==> src/rtl/hazard_pkg.sv <==
// Shared types for the hazard scoreboard: pipeline slot record, bubble constant and
// memory-request state encoding.
package hazard_pkg;

    localparam int HZ_REG_W = 5;
    localparam logic [HZ_REG_W-1:0] REG_ZERO = '0;

    typedef struct packed {
        logic                valid;
        logic [HZ_REG_W-1:0] wsel;
        logic                regwen;
        logic                memren;
        logic                memwen;
    } slot_t;

    localparam slot_t BUBBLE = '0;

    typedef enum logic [1:0] {
        IDLE = 2'd0,
        REQ  = 2'd1,
        DONE = 2'd2
    } req_state_t;

    // Destination seen by the hazard unit; writes to $0 never create a dependency.
    function automatic logic [HZ_REG_W-1:0] slot_dest(input slot_t s);
        return (s.valid && s.regwen && (s.wsel != REG_ZERO)) ? s.wsel : REG_ZERO;
    endfunction

    function automatic logic slot_has_mem(input slot_t s);
        return s.valid && (s.memren || s.memwen);
    endfunction

endpackage

==> src/rtl/sb_slot.sv <==
// One tracked pipeline slot: flush beats load, otherwise the record holds.
module sb_slot
    import hazard_pkg::*;
(
    input  logic  CLK,
    input  logic  RST,
    input  logic  load,
    input  logic  flush,
    input  slot_t d,
    output slot_t q
);

    slot_t slot_q;
    slot_t slot_d;

    always_comb begin
        slot_d = slot_q;
        if (flush) begin
            slot_d = BUBBLE;
        end else if (load) begin
            slot_d = d;
        end
    end

    always_ff @(posedge CLK or posedge RST) begin
        if (RST) begin
            slot_q <= BUBBLE;
        end else begin
            slot_q <= slot_d;
        end
    end

    assign q = slot_q;

endmodule

==> src/rtl/hazard_scoreboard.sv <==
// Producer side of the hazard interface: tracks EX/MEM/WB destinations and MEM-stage
// memory requests. Optional counters are enabled with HAZARD_SCOREBOARD_STATS_EN.
module hazard_scoreboard
    import hazard_pkg::*;
#(
    parameter int REG_W  = HZ_REG_W,
    parameter int STAT_W = 32
) (
    input  logic              CLK,
    input  logic              RST,
    input  logic              id_valid,
    input  logic [REG_W-1:0]  id_rs,
    input  logic [REG_W-1:0]  id_rt,
    input  logic [REG_W-1:0]  id_wsel,
    input  logic              id_regwen,
    input  logic              id_memren,
    input  logic              id_memwen,
    input  logic              execute_en,
    input  logic              memory_en,
    input  logic              ddeassert,
    input  logic              edeassert,
    input  logic              mdeassert,
    input  logic              dhit,
`ifdef HAZARD_SCOREBOARD_STATS_EN
    output logic [STAT_W-1:0] stall_cnt,
    output logic [STAT_W-1:0] bubble_cnt,
`endif
    output logic [REG_W-1:0]  read1,
    output logic [REG_W-1:0]  read2,
    output logic [REG_W-1:0]  write1,
    output logic [REG_W-1:0]  write2,
    output logic [REG_W-1:0]  write3,
    output logic              dW,
    output logic              memREN,
    output logic              memWEN
);

    slot_t      id_rec;
    slot_t      ex_q;
    slot_t      mem_q;
    slot_t      wb_q;
    slot_t      mem_in;
    logic       ex_flush;
    logic       mem_reload;
    req_state_t req_state_q;
    req_state_t req_state_d;

    assign id_rec = '{valid: id_valid, wsel: id_wsel, regwen: id_regwen,
                      memren: id_memren, memwen: id_memwen};

    assign ex_flush = edeassert || (execute_en && (ddeassert || !id_valid));

    sb_slot u_ex_slot (
        .CLK   (CLK),
        .RST   (RST),
        .load  (execute_en),
        .flush (ex_flush),
        .d     (id_rec),
        .q     (ex_q)
    );

    sb_slot u_mem_slot (
        .CLK   (CLK),
        .RST   (RST),
        .load  (memory_en),
        .flush (mdeassert),
        .d     (ex_q),
        .q     (mem_q)
    );

    // WB never holds: without an advance it drains to a bubble.
    sb_slot u_wb_slot (
        .CLK   (CLK),
        .RST   (RST),
        .load  (memory_en),
        .flush (!memory_en),
        .d     (mem_q),
        .q     (wb_q)
    );

    assign mem_reload = memory_en || mdeassert;
    assign mem_in     = mdeassert ? BUBBLE : ex_q;

    always_comb begin
        req_state_d = req_state_q;
        if (mem_reload) begin
            req_state_d = slot_has_mem(mem_in) ? REQ : IDLE;
        end else if ((req_state_q == REQ) && dhit) begin
            req_state_d = DONE;
        end
    end

    always_ff @(posedge CLK or posedge RST) begin
        if (RST) begin
            req_state_q <= IDLE;
        end else begin
            req_state_q <= req_state_d;
        end
    end

    assign read1  = id_valid ? id_rs : '0;
    assign read2  = id_valid ? id_rt : '0;
    assign write1 = slot_dest(ex_q);
    assign write2 = slot_dest(mem_q);
    assign write3 = slot_dest(wb_q);
    assign dW     = wb_q.valid && wb_q.regwen;

    // A record claiming both load and store is treated as a load.
    assign memREN = (req_state_q == REQ) && mem_q.memren;
    assign memWEN = (req_state_q == REQ) && mem_q.memwen && !mem_q.memren;

    always_ff @(posedge CLK) begin
        if (!RST) begin
            assert (!(mem_q.valid && mem_q.memren && mem_q.memwen));
        end
    end

`ifdef HAZARD_SCOREBOARD_STATS_EN
    logic [STAT_W-1:0] stall_cnt_q;
    logic [STAT_W-1:0] stall_cnt_d;
    logic [STAT_W-1:0] bubble_cnt_q;
    logic [STAT_W-1:0] bubble_cnt_d;

    always_comb begin
        stall_cnt_d  = stall_cnt_q;
        bubble_cnt_d = bubble_cnt_q;
        if (!execute_en && id_valid && (stall_cnt_q != '1)) begin
            stall_cnt_d = stall_cnt_q + 1'b1;
        end
        if ((edeassert || (execute_en && ddeassert)) && (bubble_cnt_q != '1)) begin
            bubble_cnt_d = bubble_cnt_q + 1'b1;
        end
    end

    always_ff @(posedge CLK or posedge RST) begin
        if (RST) begin
            stall_cnt_q  <= '0;
            bubble_cnt_q <= '0;
        end else begin
            stall_cnt_q  <= stall_cnt_d;
            bubble_cnt_q <= bubble_cnt_d;
        end
    end

    assign stall_cnt  = stall_cnt_q;
    assign bubble_cnt = bubble_cnt_q;
`endif

endmodule

==> config.mk <==
export PLATFORM = ihp-sg13g2
export DESIGN_NAME = hazard_scoreboard
export DESIGN_NICKNAME = d
export VERILOG_FILES = /design/src/rtl/hazard_pkg.sv /design/src/rtl/sb_slot.sv /design/src/rtl/hazard_scoreboard.sv
export SDC_FILE = /design/constraint.sdc
export NUM_CORES = 1
export LEC_CHECK = 0
export BUFFER_PORTS_ARGS = -buffer_cell sg13g2_buf_2
export CAP_MARGIN = 20
export CORE_MARGIN = 20
export CORE_UTILIZATION = 40
export DETAILED_ROUTE_END_ITERATION = 12
export PLACE_DENSITY = 0.68
export SYNTH_ARGS = -nofsm -noshare
export SYNTH_HDL_FRONTEND = slang
export SYNTH_SLANG_ARGS = --single-unit
==> constraint.sdc <==
create_clock -name CLK -period 1 [get_ports CLK]
set_clock_uncertainty 0.15 [all_clocks]
set_input_delay 0.05 -clock CLK [delete_from_list [all_inputs] [get_ports CLK]]
set_output_delay 0.05 -clock CLK [all_outputs]
set_load 0.005 [all_outputs]
# == Word-level counts from Yosys, hierarchy flattened ==
# Index checks and enable logic that the tools add are counted.
# W data, S select, Z words.
# word_totals
ff_bits,27
out_inout_bits,28
in_bits,27
# op_classes
n_mux,14
n_reduce_logical,24
eq_ne,1
# ops
operator,count
$mux W9,6
$mux W5,5
$reduce_bool A5 Y1,3
$logic_and A1 B1 Y1,12
$reduce_bool A2 Y1,3
$logic_or A1 B1 Y1,4
$mux W2,2
$eq A2 B1 Y1 const B,1
$logic_not A1 Y1,2
$mux W1,1

# == Depth between registers and ports, before layout ==
# Gate-level depths: netlist of run 1.
# depth
word_depth,5
mapped_depth,4
ltp_nobuf,3

# == Cells and area by module ==
# From an unflattened synthesis of run 1, not the netlist that was laid out.
# unflattened
hier_cells,162
hier_area_um2,2627.3
# by_module_without_submodules
module,area_per_inst_um2,instances,cells_each
sb_slot,704.0,3,38
hazard_scoreboard,515.3,1,48

# == Worst setup path before layout of run 1 ==
# Ideal clock, no wire load.
# synth_path
path_type,register to register
startpoint,register u_ex_slot.slot_q (netlist bit u_ex_slot.q[8])
endpoint,register req_state_q[0]
setup_slack_ns,0.324
path_stages_with_launch,4
t_arrival_ns,0.400
setup_time_ns,0.126
path_cell_list,dfrbpq_1 nand2_1 or2_1 a21oi_1
# synth_via
elab_chain_len,4
# synth_rtl
element,line,rtl
start: declaration,sb_slot.sv:13,slot_t slot_q;
start signal: assignment,sb_slot.sv:29,slot_q <= slot_d;
$mux W9,hazard_scoreboard.sv:82,assign mem_in = mdeassert ? BUBBLE : ex_q;
$logic_and A1 B1 Y1,hazard_pkg.sv:30,return s.valid && (s.memren || s.memwen);
$mux W1,hazard_scoreboard.sv:87,req_state_d = slot_has_mem(mem_in) ? REQ : IDLE;
$mux W2,hazard_scoreboard.sv:86,if (mem_reload) begin
end signal: assignment,hazard_scoreboard.sv:97,req_state_q <= req_state_d;
end: declaration,hazard_scoreboard.sv:45,req_state_t req_state_q;
# No other way between the ends.
# A chain may end at the register's enable or synchronous reset.

# == Final worst setup path of run 1 ==
# layout_path
startpoint,input ddeassert
endpoint,register u_ex_slot.slot_q (netlist bit u_ex_slot.q[5])
# layout_via
elab_chain_len,4
elab_cells_between_ends,5
cone_classes,mux (1); reduce/logical (4)
# layout_rtl
element,line,rtl
start: declaration,hazard_scoreboard.sv:20,"input logic ddeassert,"
$logic_or A1 B1 Y1 *,hazard_scoreboard.sv:51,assign ex_flush = edeassert || (execute_en && (ddeassert || !id_valid));
$logic_and A1 B1 Y1 *,hazard_scoreboard.sv:51,
$logic_or A1 B1 Y1 *,hazard_scoreboard.sv:51,
$mux W9 or $reduce_bool A2 Y1 (tied branches),n/a,
# Every way passes the cells marked *; elsewhere a longest branch is shown, timed or not.

==> impl_metrics.toml, run 1 <==
[power_and_ir_drop]
leakagePower_nw = 164
powerDensity_mw_per_mm2 = 650
vdd_drop_max_mv = 3.93
power_mw = 2.05

[status]
violations = "negative hold slack"
status = "finished, violations left"

[timing]
tns_ns = 0
relSlewSlack_pct = 91.4
hold_slack_ns = -0.00917
finalCriticalPeriod_ns = 0.941
clock.fmax_mhz = 1060
setup_viol = 0
final_max_slew_viol_count = 0
drv_fanout = 0
finalHoldViolCount = 1
rsz0062_at_grt = "false"
tightest_slew_ns = 0.216
finalCritPeriodShare_pct = 94.1
setup_slack_ns = 0.0587

[floorplan]
die_y_um = 116
fp.coreArea_mm2 = 0.00545
die_area_mm2 = 0.0135
die_w_um = 116
rows = 19
ios = 55
well_tap_count = 0
start_util_pct = 42.5

[cells_and_area]
layout.cells.non_filler = 217
areaGrowthSynthToFinish_pct = 36.1
fin_util_pct = 57.9
nets = 245
antenna_cells = 0
stdcell_area_mm2 = 0.00315
drive_gt1_share_pct = 30.0

[place]
gp_congestion = 0.638
postPlaceCellArea_mm2 = 0.00284
io_buffers = 54
place_hpwl_mm = 3.80
place_ws_ns = 0.136
place_inst = 197

[critical_path]
path_class = "in -> reg"
critPathMaxFanout = 8
cpMaxStageDelayCell = "dlygate4sd3_1"
critPathRequiredTime_ns = 0.91
crit_buf_inv = 3
cp_common_cell = "buf_2"
path_cells = "dlygate4sd3_1, buf_2, nor2b_2, buf_2, nand3_1, a21oi_1"
cp-start-kind = "input port"
cp-end-kind = "flop"
cp.arrival_ns = 0.86
slowest_delay_ns = 0.36
cp_top_family = "buffers and inverters"

[cts]
h-tree-depth = 2
cts_sinks = 27
hold_buffers = 14
cts_tree = "built"
clock_path_buffers = 2
cts_setup_buffers = 0
cts_buffers = 5
clock_latency_ns = 0.19
clk_pin_slew_ns = 0.05
cts-root-buf = "buf_4"

[synth]
ys_seq_elements = 27
synth_common_cells = "37 x and2_1, 27 x dfrbpq_1, 20 x a21oi_1, 18 x nand2b_1, 9 x nand2_1"
synth_most_common_cell = "and2_1"
synth_area_leader_cell = "dfrbpq_1"
synth_area_leaders = "dfrbpq_1 57%, and2_1 14%, a21oi_1 7.8%"
ys_types = 16
syn_nets = 165
synth_area_per_cell_um2 = 16.8
synth_cells = 138
ys_seq_area_share_pct = 57.1
yosys_warnings = 1
synthFlopType = "dfrbpq_1"
synth_top_area_share_pct = 57.1
syn_area_mm2 = 0.00232

[global_route]
antenna_found_initial = 0
grt_max_degree = 9
grt.total_usage_pct = 4.76
overflow = 0
grt_pass1_vias = 1149
grt_pass1_wl_mm = 7.17

[min_path]
min_path_type = "in -> reg"

[detailed_routing]
drc_errors = 0
viasPerCell = 5.17
dr_total_vias = 1122
wl_mm = 4.61
first_pass_iters = 4
ant_nets = 0
detail_route.iter0.violations = 56
wl_per_cell_um = 21.3

[job]
max_cap_violations = 0
==> cell families (layout without fill, tap and decap cells) <==
| kind of cell | count (synthesis) | after routing | synth area share, % |
|---|---|---|---|
| AOI/OAI and AO/OA | 20 | 20 | 7.83 |
| buffers and inverters | 10 | 89 | 3.92 |
| DFF | 27 | 27 | 57.1 |
| and+or+nand+nor | 81 | 81 | 31.2 |
==> cell type report <==
| cell class | instances | area (um^2) |
|---|---|---|
| clock buffer | 5 | 72.6 |
| sequential | 27 | 1320 |
| clock inverter | 1 | 5.44 |
| timing repair buffer | 82 | 842 |
| fill | 292 | 2290 |
| multi-input combinational | 101 | 905 |
| inverter | 1 | 5.44 |
==> path summary, 6_finish.rpt <==
path	start	endpoint	slack (ns)	cells past startpoint
max in group asynchronous	RST	u_wb_slot.q[4]	0.43	3
min in group asynchronous	RST	req_state_q[1]	0.09	2
min	id_valid	u_ex_slot.q[0]	-0.009	4
max	ddeassert	u_ex_slot.q[5]	0.06	6
min reg2reg	u_mem_slot.q[8]	u_wb_slot.q[8]	0.14	1
max reg2reg	u_ex_slot.q[8]	req_state_q[0]	0.27	3
==> state kept, by name, indices dropped and copies added, names as in the netlist <==
register      flops
req_state_q       2
u_mem_slot.q      9
u_ex_slot.q       9
u_wb_slot.q       7
==> repair_timing <==
action | in CTS | in global routing
resized for setup | 0 | 2
hold endpoints to repair | 18 | 1
setup endpoints to repair | 0 | 8
==> metal layers <==
layer   up-vias  wire length [um]  track usage (%)
Metal5        -                 0                0
Metal4        0                19                0
Metal3        8              2240             8.15
Metal2      489              2360             11.2
Metal1      625                 -                -
==> layout by cell type, fill, tap and decap left out, types with 2 or more instances in the layout <==
cell and instances:
buf_2 57, nor2_1 2, nand2b_1 18, nand2_1 9, nand3_1 8, buf_1 10, inv_1 2, dfrbpq_1 27
buf_4 5, nor2b_1 3, and2_1 36, a21oi_1 20, dlygate4sd3_1 14
==> report_power, final <==
| part | switching (mW) | internal, mW |
|---|---|---|
| combinational | 0.0663 | 0.104 |
| clock | 0.213 | 0.188 |
| sequential | 0.00584 | 1.47 |
| total | 0.285 | 1.77 |
==> worst min-delay path, delay by kind of cell <==
family,cells,cell delay (ns)
simple gates,2,0.12
buf+inv,1,0.07
compound gates,1,0.06
(Power assumes the default switching activity.)
==> run 2: changes to the inputs <==
--- a/config.mk
+++ b/config.mk
@@ -11,6 +11,7 @@
 export CORE_UTILIZATION = 40
 export DETAILED_ROUTE_END_ITERATION = 12
 export PLACE_DENSITY = 0.68
+export REMOVE_ABC_BUFFERS = 1
 export SYNTH_ARGS = -nofsm -noshare
 export SYNTH_HDL_FRONTEND = slang
 export SYNTH_SLANG_ARGS = --single-unit
==> run 2 against run 1 <==
The flow still finishes with violations (negative hold slack). Combinational power hardly changed. Clock power down 3%. Final area down 0.12%. Die area did not move. Setup slack better by 0.0011 ns. First-iteration DRC count shrank 23%. Sequential cell count did not move. Critical endpoint is now u_ex_slot.q[7]. Highest routed layer unchanged.
==> impl_metrics.toml, run 2 (synthesis results as in run 1) <==
[detailed_routing]
first_pass_iters = 4
wl_per_cell_um = 21.4
drc_errors = 0
wl_mm = 4.68
ant_nets = 0
viasPerCell = 5.12
dr_total_vias = 1122
detail_route.iter0.violations = 43

[floorplan]
die_y_um = 116
well_tap_count = 0
die_w_um = 116
ios = 55
die_area_mm2 = 0.0135
fp.coreArea_mm2 = 0.00545
start_util_pct = 42.5
rows = 19

[timing]
finalCriticalPeriod_ns = 0.940
finalHoldViolCount = 1
rsz0062_at_grt = "false"
final_max_slew_viol_count = 0
hold_slack_ns = -0.00429
relSlewSlack_pct = 93.2
tns_ns = 0
finalCritPeriodShare_pct = 94.0
tightest_slew_ns = 0.171
clock.fmax_mhz = 1060
setup_viol = 0
drv_fanout = 0

[cells_and_area]
final_common_cell = "buf_2"
antenna_cells = 0
stdcell_area_mm2 = 0.00315
nets = 247
final_cell_mix = "56 x buf_2, 36 x and2_1, 27 x dfrbpq_1, 20 x a21oi_1, 18 x nand2b_1"
areaGrowthSynthToFinish_pct = 35.9
drive_gt1_share_pct = 28.8

[place]
place_hpwl_mm = 3.90
gp_congestion = 0.640
postPlaceCellArea_mm2 = 0.00284
io_buffers = 54

[job]
max_cap_violations = 0

[cts]
hold_buffers = 14
cts-root-buf = "buf_4"
clock_path_buffers = 2
clk_pin_slew_ns = 0.05
clock_latency_ns = 0.19
cts_setup_buffers = 0
h-tree-depth = 2
cts_tree = "built"
cts_buffers = 5
cts_sinks = 27

[critical_path]
cp.arrival_ns = 0.86
reg2reg_to = "req_state_q[0]"
cpMaxStageDelayCell = "dlygate4sd3_1"
cp_common_cell = "buf_2"
slowest_delay_ns = 0.36
path_class = "in -> reg"
cp-end-kind = "flop"
rr_worst_depth = 3
cp_num_cells = 6
reg2reg_slack_ns = 0.26
crit_start = "ddeassert"
cp_top_family = "buffers and inverters"
cp-start-kind = "input port"
critPathMaxFanout = 8
critPathRequiredTime_ns = 0.92
crit_end = "u_ex_slot.q[7]"
timing.rr.start = "u_ex_slot.q[8]"
crit_buf_inv = 3
path_cells = "dlygate4sd3_1, buf_2, nor2b_2, buf_2, nand3_1, a21oi_1"

[power_and_ir_drop]
power_mw = 2.04
powerDensity_mw_per_mm2 = 647
vdd_drop_max_mv = 11.5
leakagePower_nw = 165

[min_path]
min_path_type = "in -> reg"

[global_route]
grt_pass1_vias = 1173
grt_pass1_wl_mm = 7.44
overflow = 0
grt_max_degree = 9
antenna_found_initial = 0
grt.total_usage_pct = 4.99

[status]
status = "finished, violations left"
violations = "negative hold slack"
## run 2: cell types whose count changed in the layout (fill, tap and decap cells not counted), sizes merged
cell / delta
buf: +2
## run 2: power breakdown
| part | internal, mW | switching (mW) |
|---|---|---|
| clock | 0.187 | 0.202 |
| combinational | 0.101 | 0.0674 |
| sequential | 1.47 | 0.00600 |
| total | 1.76 | 0.275 |
## run 2: worst reg2reg max path, stage delays in order, from the launching register on
cell,delay [ns]
dfrbpq_1,0.21
nand2_1,0.08
or2_1,0.11
a21oi_1,0.06
## run 2: how the worst min path moves through the flow
stage               from  cells past startpoint  slack [ns]              to
6_report        id_valid                      4      -0.004  u_ex_slot.q[0]
4_1_cts         id_valid                      4       -0.02  u_ex_slot.q[0]
3_5_place_dp   edeassert                      2        0.04  u_ex_slot.q[3]
5_1_grt         id_valid                      4       -0.01  u_ex_slot.q[0]
3_3_place_gp   edeassert                      2        0.04  u_ex_slot.q[4]
2_1_floorplan  mdeassert                      1       -0.05  req_state_q[0]
## run 2: per-layer routing
metal   wire length (um)  vias to the layer above  track usage, %  part of all wire (%)
Metal1                 -                      625               -                     -
Metal2              2350                      478            11.3                    50
Metal3              2270                       19            8.88                    48
Metal4                60                        0               0                   1.3
Metal5                 0                        -               0                     0
## run 2: repair_timing
item	in CTS	in global routing
hold endpoints to repair	14	1
resized for setup	0	2
setup endpoints to repair	0	8
## run 2: per-stage QoR
| stage | cells | util (%) | worst slack (ns) |
|---|---|---|---|
| 3_3_place_gp | 199 | 52.1 | 0.177 |
| 3_5_place_dp | 199 | 52.1 | 0.150 |
| 2_1_floorplan | 129 | - | 0.127 |
| 6_report | 219 | 57.8 | 0.0598 |
| 5_1_grt | 219 | 57.8 | 0.00262 |
| 4_1_cts | 219 | 57.8 | 0.0365 |
## run 2: layout make-up
cell class              instances  area, um^2
clock buffers                   5        72.6
clock inverters                 1        5.44
fillers                       291        2300
inverters                       1        5.44
flip-flops and latches         27        1320
repair buffers                 84         838
multi-input cells             101         905
==> run 3: changes to the inputs <==
--- a/config.mk
+++ b/config.mk
@@ -8,9 +8,9 @@
 export BUFFER_PORTS_ARGS = -buffer_cell sg13g2_buf_2
 export CAP_MARGIN = 20
 export CORE_MARGIN = 20
-export CORE_UTILIZATION = 40
+export CORE_UTILIZATION = 45
 export DETAILED_ROUTE_END_ITERATION = 12
-export PLACE_DENSITY = 0.68
+export PLACE_DENSITY = 0.75
 export REMOVE_ABC_BUFFERS = 1
 export SYNTH_ARGS = -nofsm -noshare
 export SYNTH_HDL_FRONTEND = slang
==> run 3 against run 2 <==
Largest cell class unchanged. Total power increased by 0.67%. Global-route usage increased by 0.63 points. Hold slack improved by 0.030 ns. First-iteration DRC count increased by 42%. The run now ends clean. Final area increased by 0.86%. Clock power increased by 3%. Sequential power about the same. Die area decreased by 7.4%. Combinational power increased by 2%. Critical path type unchanged.
==> impl_metrics.toml, run 3 (synthesis results as in run 1) <==
[detailed_routing]
detail_route.iter0.violations = 61
wl_mm = 4.85
dr_total_vias = 1129
viasPerCell = 5.16
drc_errors = 0
wl_per_cell_um = 22.1
first_pass_iters = 4
ant_nets = 0

[place]
gp_congestion = 0.645
postPlaceCellArea_mm2 = 0.00282
io_buffers = 54
place_hpwl_mm = 3.78

[cells_and_area]
fillCellCount = 237
final_common_cell = "buf_2"
stdcell_area_mm2 = 0.00318
final_cell_mix = "56 x buf_2, 36 x and2_1, 27 x dfrbpq_1, 20 x a21oi_1, 18 x nand2b_1"
drive_gt1_share_pct = 28.8
antenna_cells = 0
areaGrowthSynthToFinish_pct = 37.1
nets = 247

[floorplan]
fp.coreArea_mm2 = 0.00487
die_area_mm2 = 0.0125
ios = 55
well_tap_count = 0
rows = 18
start_util_pct = 47.6
die_w_um = 112
die_y_um = 112

[power_and_ir_drop]
vdd_drop_max_mv = 5.54
leakagePower_nw = 129
powerDensity_mw_per_mm2 = 646

[timing]
final_max_slew_viol_count = 0
finalCritPeriodShare_pct = 99.0
clock.fmax_mhz = 1010
tns_ns = 0
drv_fanout = 0
setup_viol = 0
finalHoldViolCount = 0
relSlewSlack_pct = 93.8
tightest_slew_ns = 0.156
rsz0062_at_grt = "false"
finalCriticalPeriod_ns = 0.990

[cts]
cts_sinks = 27
cts_buffers = 5
clock_latency_ns = 0.19
h-tree-depth = 2
cts-root-buf = "buf_4"
clk_pin_slew_ns = 0.05
cts_tree = "built"
clock_path_buffers = 2

[global_route]
antenna_found_initial = 0
overflow = 0
grt_pass1_vias = 1220
grt.total_usage_pct = 5.62
grt_max_degree = 9
grt_pass1_wl_mm = 7.57

[status]
status = "finished, final reports clean"

[critical_path]
path_cells = "dlygate4sd3_1, buf_2, a21oi_1, dlygate4sd3_1"
cp_common_cell = "dlygate4sd3_1"
critPathRequiredTime_ns = 0.93
cp-start-kind = "input port"
cp-end-kind = "flop"
cp_top_family = "buffers and inverters"
path_class = "in -> reg"
cpMaxStageDelayCell = "dlygate4sd3_1"
critPathMaxFanout = 4
cp.arrival_ns = 0.92
crit_buf_inv = 3
reg2reg_slack_ns = 0.05
slowest_delay_ns = 0.37

[job]
max_cap_violations = 0

[min_path]
min_path_type = "in -> reg"
-- run 3: changes by cell type in the layout (fill, tap and decap cells not counted), sizes merged --
cell         delta
buf             -3
dlygate4sd3     +3
-- run 3: per-stage QoR --
step | power, mW | hold WS, ns | util [%] | setup slack (ns) | instances
2_1_floorplan | 1.54 | -0.0473 | - | 0.127 | 129
3_3_place_gp | 1.63 | 0.0176 | 57.9 | 0.162 | 196
3_5_place_dp | 1.63 | 0.0202 | 57.9 | 0.114 | 196
4_1_cts | 2.06 | 0.0180 | 65.2 | 0.0158 | 219
5_1_grt | 2.12 | 0.0277 | 65.3 | 0.00424 | 219
6_report | 2.05 | 0.0259 | 65.3 | 0.00973 | 219
-- run 3: worst paths after layout --
kind / startpoint / endpoint / depth (start not counted)
worst max-delay path: mdeassert / u_mem_slot.q[0] / 4
worst min-delay path: memory_en / u_wb_slot.q[5] / 3
min in group asynchronous: RST / u_mem_slot.q[8] / 3
worst max register to register: u_ex_slot.q[0] / u_mem_slot.q[0] / 3
worst min register to register: u_mem_slot.q[7] / u_wb_slot.q[7] / 1
max in group asynchronous: RST / req_state_q[0] / 4
-- run 3: timing repair --
item                                    CTS  global route
endpoints found under the hold margin    16             0
hold buffers                             17             0
setup buffers                             0             0
gates resized for setup                   0             2
endpoints found under the setup margin    0             7
-- run 3: final cells by class --
class	count	area (um^2)	area share, %
flip-flops and latches	27	1320	41.6
clock buffers	5	72.6	2.28
multi-input cells	101	905	28.5
inverters	1	5.44	0.171
clock inverters	1	5.44	0.171
repair buffers	84	865	27.2
-- run 3: report_power, final --
| group | switching, mW | internal, mW |
|---|---|---|
| registers | 0.00576 | 1.47 |
| clock network | 0.211 | 0.188 |
| logic | 0.0691 | 0.104 |
-- run 3: metal layers --
layer   vias to the layer above  global-route usage [%]  wire, um  part of all wire (%)
Metal2                      487                    13.3      2460                    51
Metal4                        0                       0        60                   1.2
Metal5                        -                       0         0                     0
Metal3                       12                    9.60      2330                    48
Metal1                      630                       -         -                     -
-- run 3: worst min-delay path, delay by kind of cell --
| family | cells | cell delay, ns |
|---|---|---|
| buffers and inverters | 2 | 0.20 |
| AND/OR/NAND/NOR | 1 | 0.09 |
